### config.mk
export PLATFORM = asap7
export DESIGN_NAME = power_level_ramp
export DESIGN_NICKNAME = d
export VERILOG_FILES = /design/src/rtl/power_level_ramp.sv
export SDC_FILE = /design/constraint.sdc
export NUM_CORES = 1
export LEC_CHECK = 0
export BUFFER_PORTS_ARGS = -buffer_cell BUFx2_ASAP7_75t_R
export CORE_MARGIN = 2
export CORE_UTILIZATION = 55
export CORNER = BC
export DETAILED_ROUTE_END_ITERATION = 10
export PLACE_DENSITY = 0.84
export SETUP_SLACK_MARGIN = 10.0
export SYNTH_ARGS = -nofsm -noshare
export SYNTH_HDL_FRONTEND = slang
export SYNTH_SLANG_ARGS = --single-unit
### constraint.sdc
# times in ps, capacitances in fF
create_clock -name clk -period 395 [get_ports clk]
set_input_delay 0 -clock clk [delete_from_list [all_inputs] [get_ports clk]]
set_output_delay 0 -clock clk [all_outputs]
set_load 3 [all_outputs]
### src/rtl/power_level_ramp.sv
// rtl/power_level_ramp.sv - power level ramp controller with optional PWM drive (macro PWR_PWM_EN)
module power_level_ramp #(
   parameter int STEP_DIV = 1000
) (
   input  logic       clk,
   input  logic       rst_n,
   input  logic       cfg_valid,
   output logic       cfg_ready,
   input  logic [3:0] chs_power,
   input  logic       chs_mode,
   output logic [3:0] pwr_level,
   output logic       busy,
   output logic       done,
   output logic       pwm_out
);

   // A one-cycle step period still needs a 1-bit prescaler that always reads as wrapped.
   localparam int             PW      = (STEP_DIV > 1) ? $clog2(STEP_DIV) : 1;
   localparam logic [PW-1:0]  PRE_MAX = PW'(STEP_DIV - 1);
   localparam logic [PW-1:0]  PRE_ONE = PW'(1);

   typedef enum logic [1:0] {
      S_IDLE = 2'd0,
      S_RAMP = 2'd1,
      S_DONE = 2'd2
   } state_t;

   state_t        state_q, state_d;
   logic [3:0]    pwr_level_q, pwr_level_d;
   logic [3:0]    target_q, target_d;
   logic [PW-1:0] prescaler_q, prescaler_d;
   logic [3:0]    next_step;
   logic          at_wrap;

   // Next-state logic: accept a request in IDLE, step the level once per prescaler wrap.
   always_comb begin
      state_d     = state_q;
      pwr_level_d = pwr_level_q;
      target_d    = target_q;
      prescaler_d = prescaler_q;
      at_wrap     = (prescaler_q == PRE_MAX);

      // Saturating move toward the target: never wraps past 0 or 15.
      if (pwr_level_q < target_q) begin
         next_step = pwr_level_q + 4'd1;
      end else if (pwr_level_q > target_q) begin
         next_step = pwr_level_q - 4'd1;
      end else begin
         next_step = pwr_level_q;
      end

      case (state_q)
         S_IDLE: begin
            if (cfg_valid) begin
               target_d = chs_power;
               if (chs_mode) begin
                  pwr_level_d = chs_power;
                  state_d     = S_DONE;
               end else if (chs_power == pwr_level_q) begin
                  state_d     = S_DONE;
               end else begin
                  prescaler_d = '0;
                  state_d     = S_RAMP;
               end
            end
         end
         S_RAMP: begin
            if (at_wrap) begin
               prescaler_d = '0;
               pwr_level_d = next_step;
               if (next_step == target_q) begin
                  state_d = S_DONE;
               end
            end else begin
               prescaler_d = prescaler_q + PRE_ONE;
            end
         end
         S_DONE: begin
            state_d = S_IDLE;
         end
         default: begin
            state_d = S_IDLE;
         end
      endcase
   end

   // State, level, target and prescaler registers.
   always_ff @(posedge clk) begin
      if (!rst_n) begin
         state_q     <= S_IDLE;
         pwr_level_q <= 4'd0;
         target_q    <= 4'd0;
         prescaler_q <= '0;
      end else begin
         state_q     <= state_d;
         pwr_level_q <= pwr_level_d;
         target_q    <= target_d;
         prescaler_q <= prescaler_d;
      end
   end

   assign cfg_ready = (state_q == S_IDLE);
   assign busy      = (state_q != S_IDLE);
   assign done      = (state_q == S_DONE);
   assign pwr_level = pwr_level_q;

`ifdef PWR_PWM_EN
   logic [3:0] pwm_cnt_q, pwm_cnt_d;
   logic       pwm_q, pwm_d;

   // Period-15 counter; comparing against 0..15 gives full off and full on at the extremes.
   always_comb begin
      pwm_cnt_d = (pwm_cnt_q == 4'd14) ? 4'd0 : pwm_cnt_q + 4'd1;
      pwm_d     = (pwm_cnt_q < pwr_level_q);
   end

   // PWM counter and registered drive.
   always_ff @(posedge clk) begin
      if (!rst_n) begin
         pwm_cnt_q <= 4'd0;
         pwm_q     <= 1'b0;
      end else begin
         pwm_cnt_q <= pwm_cnt_d;
         pwm_q     <= pwm_d;
      end
   end

   assign pwm_out = pwm_q;
`else
   assign pwm_out = 1'b0;
`endif

endmodule
After elaboration in Yosys (flattened, before gate mapping)
Cells that the tools add are included.
- register bits: 20
- input bits: 8
- output and inout bits: 8
- logic and storage cells: 44
- add/subtract/negate cells: 3
- magnitude comparators: 2
- equality and inequality tests: 11
- multiplexer cells: 17
- reduce and logical (&&, ||, !) cells: 7
- operators with widths (cell ; count):
    2-to-1 mux 10 bit ; 4
    2-to-1 mux 4 bit ; 5
    one-hot mux 10 bit (2 select lines) ; 1
    adder 10 x 1 -> 10 bit, second input constant ; 1
    == test 10 bit, second input constant ; 1
    2-to-1 mux 2 bit ; 5
    inequality test 2 bit, second input constant ; 5
    == test 4 bit ; 2
    one-hot mux 4 bit (2 select lines) ; 1
    AND reduction 4 bit ; 2
    adder 4 x 1 -> 4 bit, second input constant ; 1
    > comparator 4 bit ; 1
    less-than comparator 4 bit ; 1
    one-hot mux 2 bit (2 select lines) ; 1
    nonzero test 2 bit ; 2
    subtractor 4 x 1 -> 4 bit, second input constant ; 1
    AND reduction 3 bit ; 1
    == test 2 x 1 -> 1 bit, second input constant ; 1
    == test 2 bit, second input constant ; 1
    zero test 2 bit ; 1
    inequality test 2 x 1 -> 1 bit, second input constant ; 1
    AND reduction 2 bit ; 1

Depth between registers and ports, before layout
Gate-level depths: netlist of the first run.
- depth in word-level cells: 7
- mapped depth: 9
- gate-level depth less buffers: 7

Worst setup path before layout of the first run
No wires, ideal clock.
- path kind: register to register
- from: register pwr_level_q[0] (netlist: pwr_level[0])
- to: register prescaler_q[7]
- setup time: 14.9 ps
- data arrival time: 215.0 ps
- data required time: 380.1 ps
- setup slack: 165.1 ps
- cell stages (with the launch flop): 10
- path buffers: 2
- clock period less this slack: 229.9 ps
- cell sequence: DFFHQNx1 BUFx3 XOR2x2 AND4x2 OR3x1 AO21x1 BUFx6f OR5x1 XOR2x2 AND2x4
- word-level cells in the longest chain between the ends: 3
- ends and longest elaborated chain (item ; RTL line ; RTL):
    start: declaration ; 29 ; logic [3:0] pwr_level_q, pwr_level_d;
    start signal: assignment ; 96 ; pwr_level_q <= pwr_level_d;
    == test 4 bit ; 59 ; end else if (chs_power == pwr_level_q) begin
    inequality test 2 bit (no line) ; n/a ;
    AND reduction 4 bit (no line) ; n/a ;
    end signal: assignment ; 98 ; prescaler_q <= prescaler_d;
    end: declaration ; 31 ; logic [PW-1:0] prescaler_q, prescaler_d;
No other way between the ends.
A chain may end at the register's enable or synchronous reset.

Worst setup path in the final report of the first run
- from: register pwr_level_q[2] (netlist: pwr_level[2])
- to: register prescaler_q[7]
Same word-level chain as after synthesis.

==> impl_metrics.toml, run 1 <==
[status]
status = "complete, no violations"

[floorplanning]
die_w_um = 10.1
initial_core_util_pct = 59.7
ios = 16
die_y_um = 10.1
core_um2 = 34.0
rows = 21
dieArea_um2 = 101

[route]
routed_via_density = 6.75
wl_um = 382
wire_per_inst_um = 1.68
drt_first_iter_violations = 32
postRouteAntennaNets = 0
detailedRoute.firstPassIterationCount = 4
vias = 1532
remaining_drc_errors = 0

[pwr]
p_per_area_nw_per_um2 = 8300
p_leak_nw = 14.2
ir_worst_vdd_v = 0.00275

[sta]
max-slew-margin-rel_pct = 80.8
finalSetupViolCount = 0
fmax_mhz = 4050
min_period_ps = 247
setup_ws_ps = 148
slew_viol_final = 0
setup_tns_ps = 0
rsz0062_at_grt = "no"
finClkSkew_ps = 2.51
hold_viol_final = 0
min_period_over_period_pct = 62.5
tightest_slew_ps = 61.3

[yosys]
yosysMostFrequentCell = "DFFHQNx1"
syn_area_um2 = 20.3
synth-async-reset-ratio_pct = 0
ys_seq_area_share_pct = 28.8
yosys.area.top_type = "DFFHQNx1"
avgSynthCellArea_um2 = 0.123
syn_nets = 173
synth.area.top_cells = "DFFHQNx1 (29%), XOR2x2 (8.7%), OA21x2 (7.0%)"
ys_warn_count = 1
synth_top_cell_area_share_pct = 28.8
synthTopCellsByCount = "DFFHQNx1 (20), INVx1 (19), OA21x2 (14)"
postSynthCellCount = 165
ys_types = 31
ys_ff_latch = 20
synth-main-ff-cell = "DFFHQNx1"

[placement]
dp_slack_ps = 147
port_buffers = 14
place_inst = 211
dp_hpwl_um = 294
place_congestion = 0.537

[cells_and_area]
fin_cells = 227
n_antenna_cell = 0
finalNetCount = 194
regArea_um2 = 5.83
fillerInstances = 169
final_core_util_pct = 67.3
syn_to_final_growth_pct = 12.8
drive_gt1_share_pct = 45.9
multi_input_area_um2 = 12.7

[worst_setup_path]
r2r_setup_slack_ps = 148
cp.buffers_inverters = 0
cp-start-kind = "flip-flop"
worstSetupEndpointType = "flip-flop"
cp_cell_sequence = "XOR2x2 -> AND4x2 -> OR3x1 -> AO21x1 -> OR5x1 -> XOR2x2 -> AND2x4"
crit_slowest_cell = "DFFHQNx1"
path_class = "reg -> reg"
worstPathArrival_ps = 277
startpoint = "pwr_level[2]$_SDFFE_PN0P_"
cp_top_family = "simple AND/OR/NAND/NOR gates"
rr_startpoint = "pwr_level[2]$_SDFFE_PN0P_"
cpMostUsedCell = "XOR2x2"
cp_max_fo = 10
critPathRequiredTime_ps = 425
cp_slowest_stage_delay_ps = 63

[global_routing]
grt_usage_pct = 4.61
grt_max_degree = 15
grt_pass1_wl_um = 611
overflow = 0
grt_pass1_vias = 1375

[job]
cap_violations = 0

[clock_network]
numCtsBuffers = 3
cts_tree = "built"
clkTransAtPathRegs_ps = 27
insertion_delay_ps = 35
cts.path.max_buffers = 2
cts.htree.levels = 1
cts.sinks = 20
cts_resized = 0
cts_root_buffer = "BUFx2"

[min_path]
hp-class = "in -> reg"
min_from = "rst_n"
-- cell usage in the layout, fill, tap and decap left out --
master     n
OR3x1      8
OR2x2      1
AND3x1     7
OA31x2     1
AND2x2    12
AND4x2     1
AND2x4     1
AO31x2     1
TIELOx1    1
NOR2x1     5
NOR3x1     1
OR5x1      3
AND4x1     2
AO21x1    12
OA222x2    1
XNOR2x2    2
AOI221x1   3
INVx1     19
NAND2x1   10
OA21x2    14
OA211x2    9
AO22x1     1
BUFx4f     1
OAI21x1    3
OR3x2      1
XOR2x2    11
AOI21x1    2
OR4x1      3
DFFHQNx1  20
BUFx2     29
-- logic make-up after synthesis --
family,after synthesis,share of synthesized area (%)
simple gates,55,25.4
other cells,1,0.216
buf+inv,29,8.34
xor+xnor,13,10.3
flops,20,28.8
compound gates,47,27.0
-- sequential cells by signal, indices dropped and copies added, names as in the netlist --
register and flops:
pwr_level 4, prescaler_q 10, target_q 4, state_q 2
-- area by class of cell --
type                            count  area share [%]
Clock buffer                        4            1.47
Inverter                           19            3.63
Multi-Input combinational cell    115            55.6
Sequential cell                    20            25.5
Tap cell                           42            5.35
Tie cell                            1           0.191
Timing Repair Buffer               26            8.29
-- layer usage --
layer / track usage, % / vias up / wire length, um
M1: - / 609 / -
M2: 8.09 / 823 / 125
M3: 11.0 / 89 / 210
M4: 2.41 / 11 / 40
M5: 0.621 / 0 / 6
M6: 0 / 0 / 0
M7: 0 / - / 0
-- through the flow --
step	power, mW	hold slack, ps	instance area, um^2
finish	0.190	2.57	22.9
global route	0.195	3.09	22.9
CTS	0.189	1.52	22.9
detailed placement	0.148	25.6	21.7
global placement	0.147	25.6	21.7
floorplan	0.142	3.45	20.3
-- report_power, final --
part           switching, mW  leakage (nW)  internal [mW]
clock network         0.0251         0.217         0.0164
logic                 0.0306          10.7         0.0323
registers            0.00503          3.27         0.0804
-- timing repair --
action                    4_1_cts  5_1_grt
hold endpoints to repair       12        0
setup buffers                   0        0
hold buffers                   12        0
-- tightest hold or removal path, delay by kind of cell --
| family | cells | cell delay (ps) |
|---|---|---|
| buf+inv | 2 | 33 |
| compound gates | 1 | 17 |
-- path summary, 6_finish.rpt --
kind | endpoint | depth (start not counted)
setup / recovery | prescaler_q[7]$_SDFFE_PN0P_ | 7
hold / removal | pwr_level[1]$_SDFFE_PN0P_ | 3
setup reg to reg | prescaler_q[7]$_SDFFE_PN0P_ | 7
hold reg to reg | prescaler_q[5]$_SDFFE_PN0P_ | 2
Power figures use the tool's default switching activity.
==> run 2: changes to the inputs <==
ABC_AREA = 1   (was unset)
CORE_UTILIZATION = 54   (was 55)
PLACE_DENSITY = 0.85   (was 0.84)
clock period = 220 ps   (was 395 ps; I/O delays follow)
==> impl_metrics.toml, run 2 <==
[worst_setup_path]
crit_slowest_cell = "DFFHQNx2"
cp_max_fo = 3
cp.buffers_inverters = 2
rr_worst_depth = 11
cp_cell_sequence = "BUFx6f -> XOR2x2 -> NOR2x2 -> AOI21x1 -> NAND2x1 -> NAND2x2 -> INVx2 -> AOI21x1 -> NAND2x1 -> OAI21x1 -> AND2x4"
cp-start-kind = "flip-flop"
worstPathArrival_ps = 238
worstSetupEndpointType = "flip-flop"
critPathRequiredTime_ps = 250
critical_path_depth = 11
cp_top_family = "simple AND/OR/NAND/NOR gates"
cp_slowest_stage_delay_ps = 50
path_class = "reg -> reg"

[pwr]
pwr-share-comb_pct = 64.0
internal_power_uw = 386
ir_worst_vdd_v = 0.00449
p_leak_nw = 19.8
clock_power_share_pct = 9.8
p_sw_share_pct = 44.0
power_switching_uw = 304
power_frac_seq_pct = 26.2
p_per_area_nw_per_um2 = 23200

[route]
routed_via_density = 6.06
vias = 1806
detailedRoute.firstPassIterationCount = 3
remaining_drc_errors = 0
postRouteAntennaNets = 0
wire_per_inst_um = 1.52
drt_first_iter_violations = 8
wl_um = 454

[floorplanning]
initial_core_util_pct = 57.5
dieArea_um2 = 117
die_w_um = 10.8
ios = 16
rows = 24
core_um2 = 43.4
die_y_um = 10.8

[yosys]
synth_top_cell_area_share_pct = 23.4
syn_nets = 219
syn_area_um2 = 25.0
synth-main-ff-cell = "DFFHQNx1"
ys_ff_latch = 20
postSynthCellCount = 211
synth-async-reset-ratio_pct = 0
yosys.area.top_type = "DFFHQNx1"
ys_types = 32
avgSynthCellArea_um2 = 0.118
ys_seq_area_share_pct = 23.4
synth.area.top_cells = "DFFHQNx1 (23%), AOI21x1 (7.5%), AO21x1 (6.7%)"
ys_warn_count = 1
yosysMostFrequentCell = "INVx1"
synthTopCellsByCount = "INVx1 (23), DFFHQNx1 (20), AO21x1 (19), NOR2x1 (19), NAND2x1 (18)"

[cells_and_area]
largest_reg_flops = 10
syn_to_final_growth_pct = 19.1
layout_common_cells = "BUFx2 (24), INVx1 (23), BUFx3 (20), AO21x1 (19), NOR2x1 (18)"
fin_cells = 298
n_antenna_cell = 0
top_register = "prescaler_q"
drive_gt1_share_pct = 41.6
mostFrequentLayoutCell = "BUFx2"
finalNetCount = 259
stdcell_area_um2 = 29.7

[clock_network]
cts_root_buffer = "BUFx2"
cts.htree.levels = 1
numCtsBuffers = 3
cts.sinks = 20
cts_tree = "built"
insertion_delay_ps = 35
cts.path.max_buffers = 2
clkTransAtPathRegs_ps = 27

[global_routing]
grt_pass1_vias = 1714
grt_pass1_wl_um = 759
grt_usage_pct = 5.02
overflow = 0
grt_max_degree = 15

[min_path]
hp-class = "in -> reg"
min_path_cells = 4

[sta]
slew_viol_final = 0
rsz0062_at_grt = "yes"
setup_ws_ps = 12.5
finClkSkew_ps = 3.85
max-slew-margin-rel_pct = 82.7
min_period_over_period_pct = 94.3
setup_tns_ps = 0
min_period_ps = 207
finalSetupViolCount = 0
hold_viol_final = 0
tightest_slew_ps = 55.4
fmax_mhz = 4820
hold-worst-slack_ps = 2.54

[placement]
place_inst = 277
dp_hpwl_um = 355
dp_slack_ps = 2.32
place_congestion = 0.574
place_area_um2 = 27.7
port_buffers = 14

[status]
status = "complete, no violations"

[job]
cap_violations = 0
## run 2: cell types whose count changed in the layout (fill, tap and decap cells not counted), sizes merged, moves of 9 or more
| cell | delta |
|---|---|
| BUF | +17 |
| NOR2 | +17 |
| AOI21 | +14 |
| NAND2 | +12 |
| INV | +11 |
| OR3 | -9 |
## run 2: final timing paths
check	start	endpoint	slack [ps]
max	pwr_level[2]$_SDFFE_PN0P_	state_q[1]$_SDFFE_PN0P_	13
min	rst_n	prescaler_q[2]$_SDFFE_PN0P_	3
max reg2reg	pwr_level[2]$_SDFFE_PN0P_	state_q[1]$_SDFFE_PN0P_	13
min reg2reg	prescaler_q[2]$_SDFFE_PN0P_	prescaler_q[2]$_SDFFE_PN0P_	37
## run 2: worst register-to-register path: stages (launching register included)
cell,delay (ps)
DFFHQNx2,50
BUFx6f,17
XOR2x2,26
NOR2x2,11
AOI21x1,14
NAND2x1,15
NAND2x2,14
INVx2,7
AOI21x1,10
NAND2x1,9
OAI21x1,14
AND2x4,15
## run 2: kinds of logic after synthesis
| kind of cell | Yosys count | synth area share (%) |
|---|---|---|
| xor+xnor | 14 | 9.35 |
| other cells | 1 | 0.175 |
| flops | 20 | 23.4 |
| buf+inv | 38 | 9.58 |
| simple gates | 78 | 32.1 |
| compound gates | 60 | 25.4 |
## run 2: metal layers
layer  wire length (um)  vias to the layer above  track usage (%)
M7                    0                        -                0
M6                    0                        0                0
M5                    7                        0             1.09
M4                   40                       11             1.38
M3                  236                       84             10.5
M2                  169                      960             11.1
M1                    -                      751                -
## run 2: power by group through the flow
stage / sequential (mW) / combinational (mW) / clock [mW]
after detailed placement: 0.188 / 0.405 / 0
after floorplan: 0.180 / 0.360 / 0
after global routing: 0.182 / 0.458 / 0.0732
final: 0.181 / 0.442 / 0.0673
after global placement: 0.188 / 0.402 / 0
after CTS: 0.180 / 0.418 / 0.0686
## run 2: through the flow
| step | power, mW | utilization (%) |
|---|---|---|
| floorplan | 0.540 | - |
| global placement | 0.590 | 63.8 |
| detailed placement | 0.593 | 63.8 |
| CTS | 0.666 | 66.3 |
| global route | 0.714 | 68.5 |
| finish | 0.690 | 68.5 |
## run 2: final cells by class
| cell class | instances | area (um^2) |
|---|---|---|
| inverters | 30 | 1.52 |
| flip-flops and latches | 20 | 5.92 |
| fillers | 214 | 13.7 |
| repair buffers | 43 | 3.65 |
| well taps | 48 | 1.40 |
| clock buffers | 4 | 0.292 |
| multi-input cells | 152 | 16.9 |
| tie cells | 1 | 0.0437 |
## run 2: what timing repair did
| item | CTS | global route |
|---|---|---|
| endpoints found under the setup margin | 5 | 10 |
| gates resized for setup | 1 | 7 |
| pin swaps | 0 | 11 |
| hold buffers | 6 | 0 |
| setup buffers | 3 | 8 |
| hold endpoints to repair | 10 | 0 |
==> run 3: changes to the inputs <==
CORE_UTILIZATION = 55   (was 54)
CTS_BUF_LIST = BUFx4_ASAP7_75t_R   (was unset)
PLACE_DENSITY = 0.86   (was 0.85)
==> impl_metrics.toml, run 3 (synthesis gave the netlist of run 2 again) <==
[cells_and_area]
n_antenna_cell = 0
drive_gt1_share_pct = 39.9
finalNetCount = 257
top_register = "prescaler_q"
largest_reg_flops = 10
fillerInstances = 218
syn_to_final_growth_pct = 18.0
layout_common_cells = "INVx1 (23), BUFx2 (23), NOR2x1 (19), AO21x1 (19)"

[worst_setup_path]
cp_max_fo = 8
worstPathArrival_ps = 242
path_class = "reg -> reg"
critPathRequiredTime_ps = 252
worstSetupEndpointType = "flip-flop"
cp-start-kind = "flip-flop"

[clock_network]
cts.path.max_buffers = 2
numCtsBuffers = 3
cts.sinks = 20
insertion_delay_ps = 41
cts_root_buffer = "BUFx4"
cts_tree = "built"
clkTransAtPathRegs_ps = 20
cts.htree.levels = 1

[global_routing]
grt_pass1_wl_um = 764
grt_pass1_vias = 1676
grt_usage_pct = 5.18
grt_max_degree = 14
overflow = 0

[pwr]
p_total_uw = 688
p_per_area_nw_per_um2 = 23300
ir_worst_vdd_v = 0.00578
p_leak_nw = 19.3

[placement]
place_congestion = 0.564
dp_hpwl_um = 364
port_buffers = 14

[route]
wl_um = 475
detailedRoute.firstPassIterationCount = 3
vias = 1794
postRouteAntennaNets = 0
routed_via_density = 6.06
wire_per_inst_um = 1.60
drt_first_iter_violations = 24
remaining_drc_errors = 0

[floorplanning]
initial_core_util_pct = 58.0
rows = 24
die_w_um = 10.7
core_um2 = 43.0
dieArea_um2 = 115
ios = 16
die_y_um = 10.7

[status]
status = "complete, no violations"

[sta]
min_period_ps = 210
max-slew-margin-rel_pct = 83.7
hold-worst-slack_ps = 2.76
min_period_over_period_pct = 95.5
setup_tns_ps = 0
hold_viol_final = 0
tightest_slew_ps = 52.2
fmax_mhz = 4760
finClkSkew_ps = 3.75
finalSetupViolCount = 0
rsz0062_at_grt = "yes"
slew_viol_final = 0

[job]
cap_violations = 0

[min_path]
hp-class = "in -> reg"
==> run 3: changes by cell type in the layout (fill, tap and decap cells not counted) <==
| cell | before | now |
|---|---|---|
| BUFx3 | 20 | 17 |
| NOR2x1 | 18 | 19 |
| AND2x2 | 9 | 8 |
| INVx3 | 1 | 2 |
| DFFHQNx2 | 6 | 4 |
| BUFx6f | 3 | 1 |
| BUFx2 | 24 | 23 |
| DFFHQNx1 | 14 | 16 |
| AND2x4 | 2 | 3 |
| BUFx4 | 0 | 3 |
| NOR2x2 | 4 | 3 |
==> run 3: critical path: stages (launching register included) <==
cell and delay [ps]:
DFFHQNx2 59, XNOR2x2 29, OR4x1 28, NAND2x1 14, AO21x2 22, BUFx6f 16, AO21x1 12, AND3x1 17
==> run 3: final cells by class <==
class,instances,area (um^2),share of cell area (%)
timing repair buffer,41,3.31,11.2
inverter,30,1.52,5.15
clock inverter,1,0.0729,0.248
tap,48,1.40,4.75
sequential,20,5.89,20.0
tie,1,0.0437,0.149
multi-input combinational,152,16.9,57.4
clock buffer,3,0.306,1.04
==> run 3: through the flow <==
| step | cells | worst slack (ps) | utilization, % | instance area [um^2] |
|---|---|---|---|---|
| floorplan | 211 | 12.4 | - | 25.0 |
| global placement | 275 | 5.31 | 63.8 | 27.5 |
| detailed placement | 275 | 2.49 | 63.8 | 27.5 |
| CTS | 287 | 10.7 | 66.1 | 28.4 |
| global route | 296 | 4.05 | 68.4 | 29.5 |
| finish | 296 | 9.86 | 68.4 | 29.5 |
==> run 3: metal layers <==
| metal | wire [um] | up-vias | global-route usage, % |
|---|---|---|---|
| M1 | - | 748 | - |
| M3 | 253 | 62 | 11.0 |
| M4 | 26 | 13 | 1.32 |
| M2 | 182 | 971 | 11.1 |
| M5 | 12 | 0 | 1.50 |
| M6 | 0 | 0 | 0 |
| M7 | 0 | - | 0 |
==> run 3: worst paths after layout <==
kind                               start                           to  slack [ps]  depth (start not counted)
max            pwr_level[2]$_SDFFE_PN0P_  prescaler_q[7]$_SDFFE_PN0P_          10                          7
min                         chs_power[1]    pwr_level[1]$_SDFFE_PN0P_           3                          4
max reg2reg    pwr_level[2]$_SDFFE_PN0P_  prescaler_q[7]$_SDFFE_PN0P_          10                          7
min reg2reg  prescaler_q[2]$_SDFFE_PN0P_  prescaler_q[2]$_SDFFE_PN0P_          37                          1
==> run 3: report_power, final <==
| group | total (mW) | switching [mW] | internal [mW] |
|---|---|---|---|
| clock network | 0.0809 | 0.0456 | 0.0353 |
| logic | 0.422 | 0.235 | 0.187 |
| registers | 0.185 | 0.0247 | 0.160 |
==> run 3: repair_timing <==
action	4_1_cts	5_1_grt
hold buffers	8	1
endpoints found under the hold margin	12	1
setup endpoints to repair	1	9
pin swaps	0	11
gates resized for setup	1	5
setup buffers	0	8
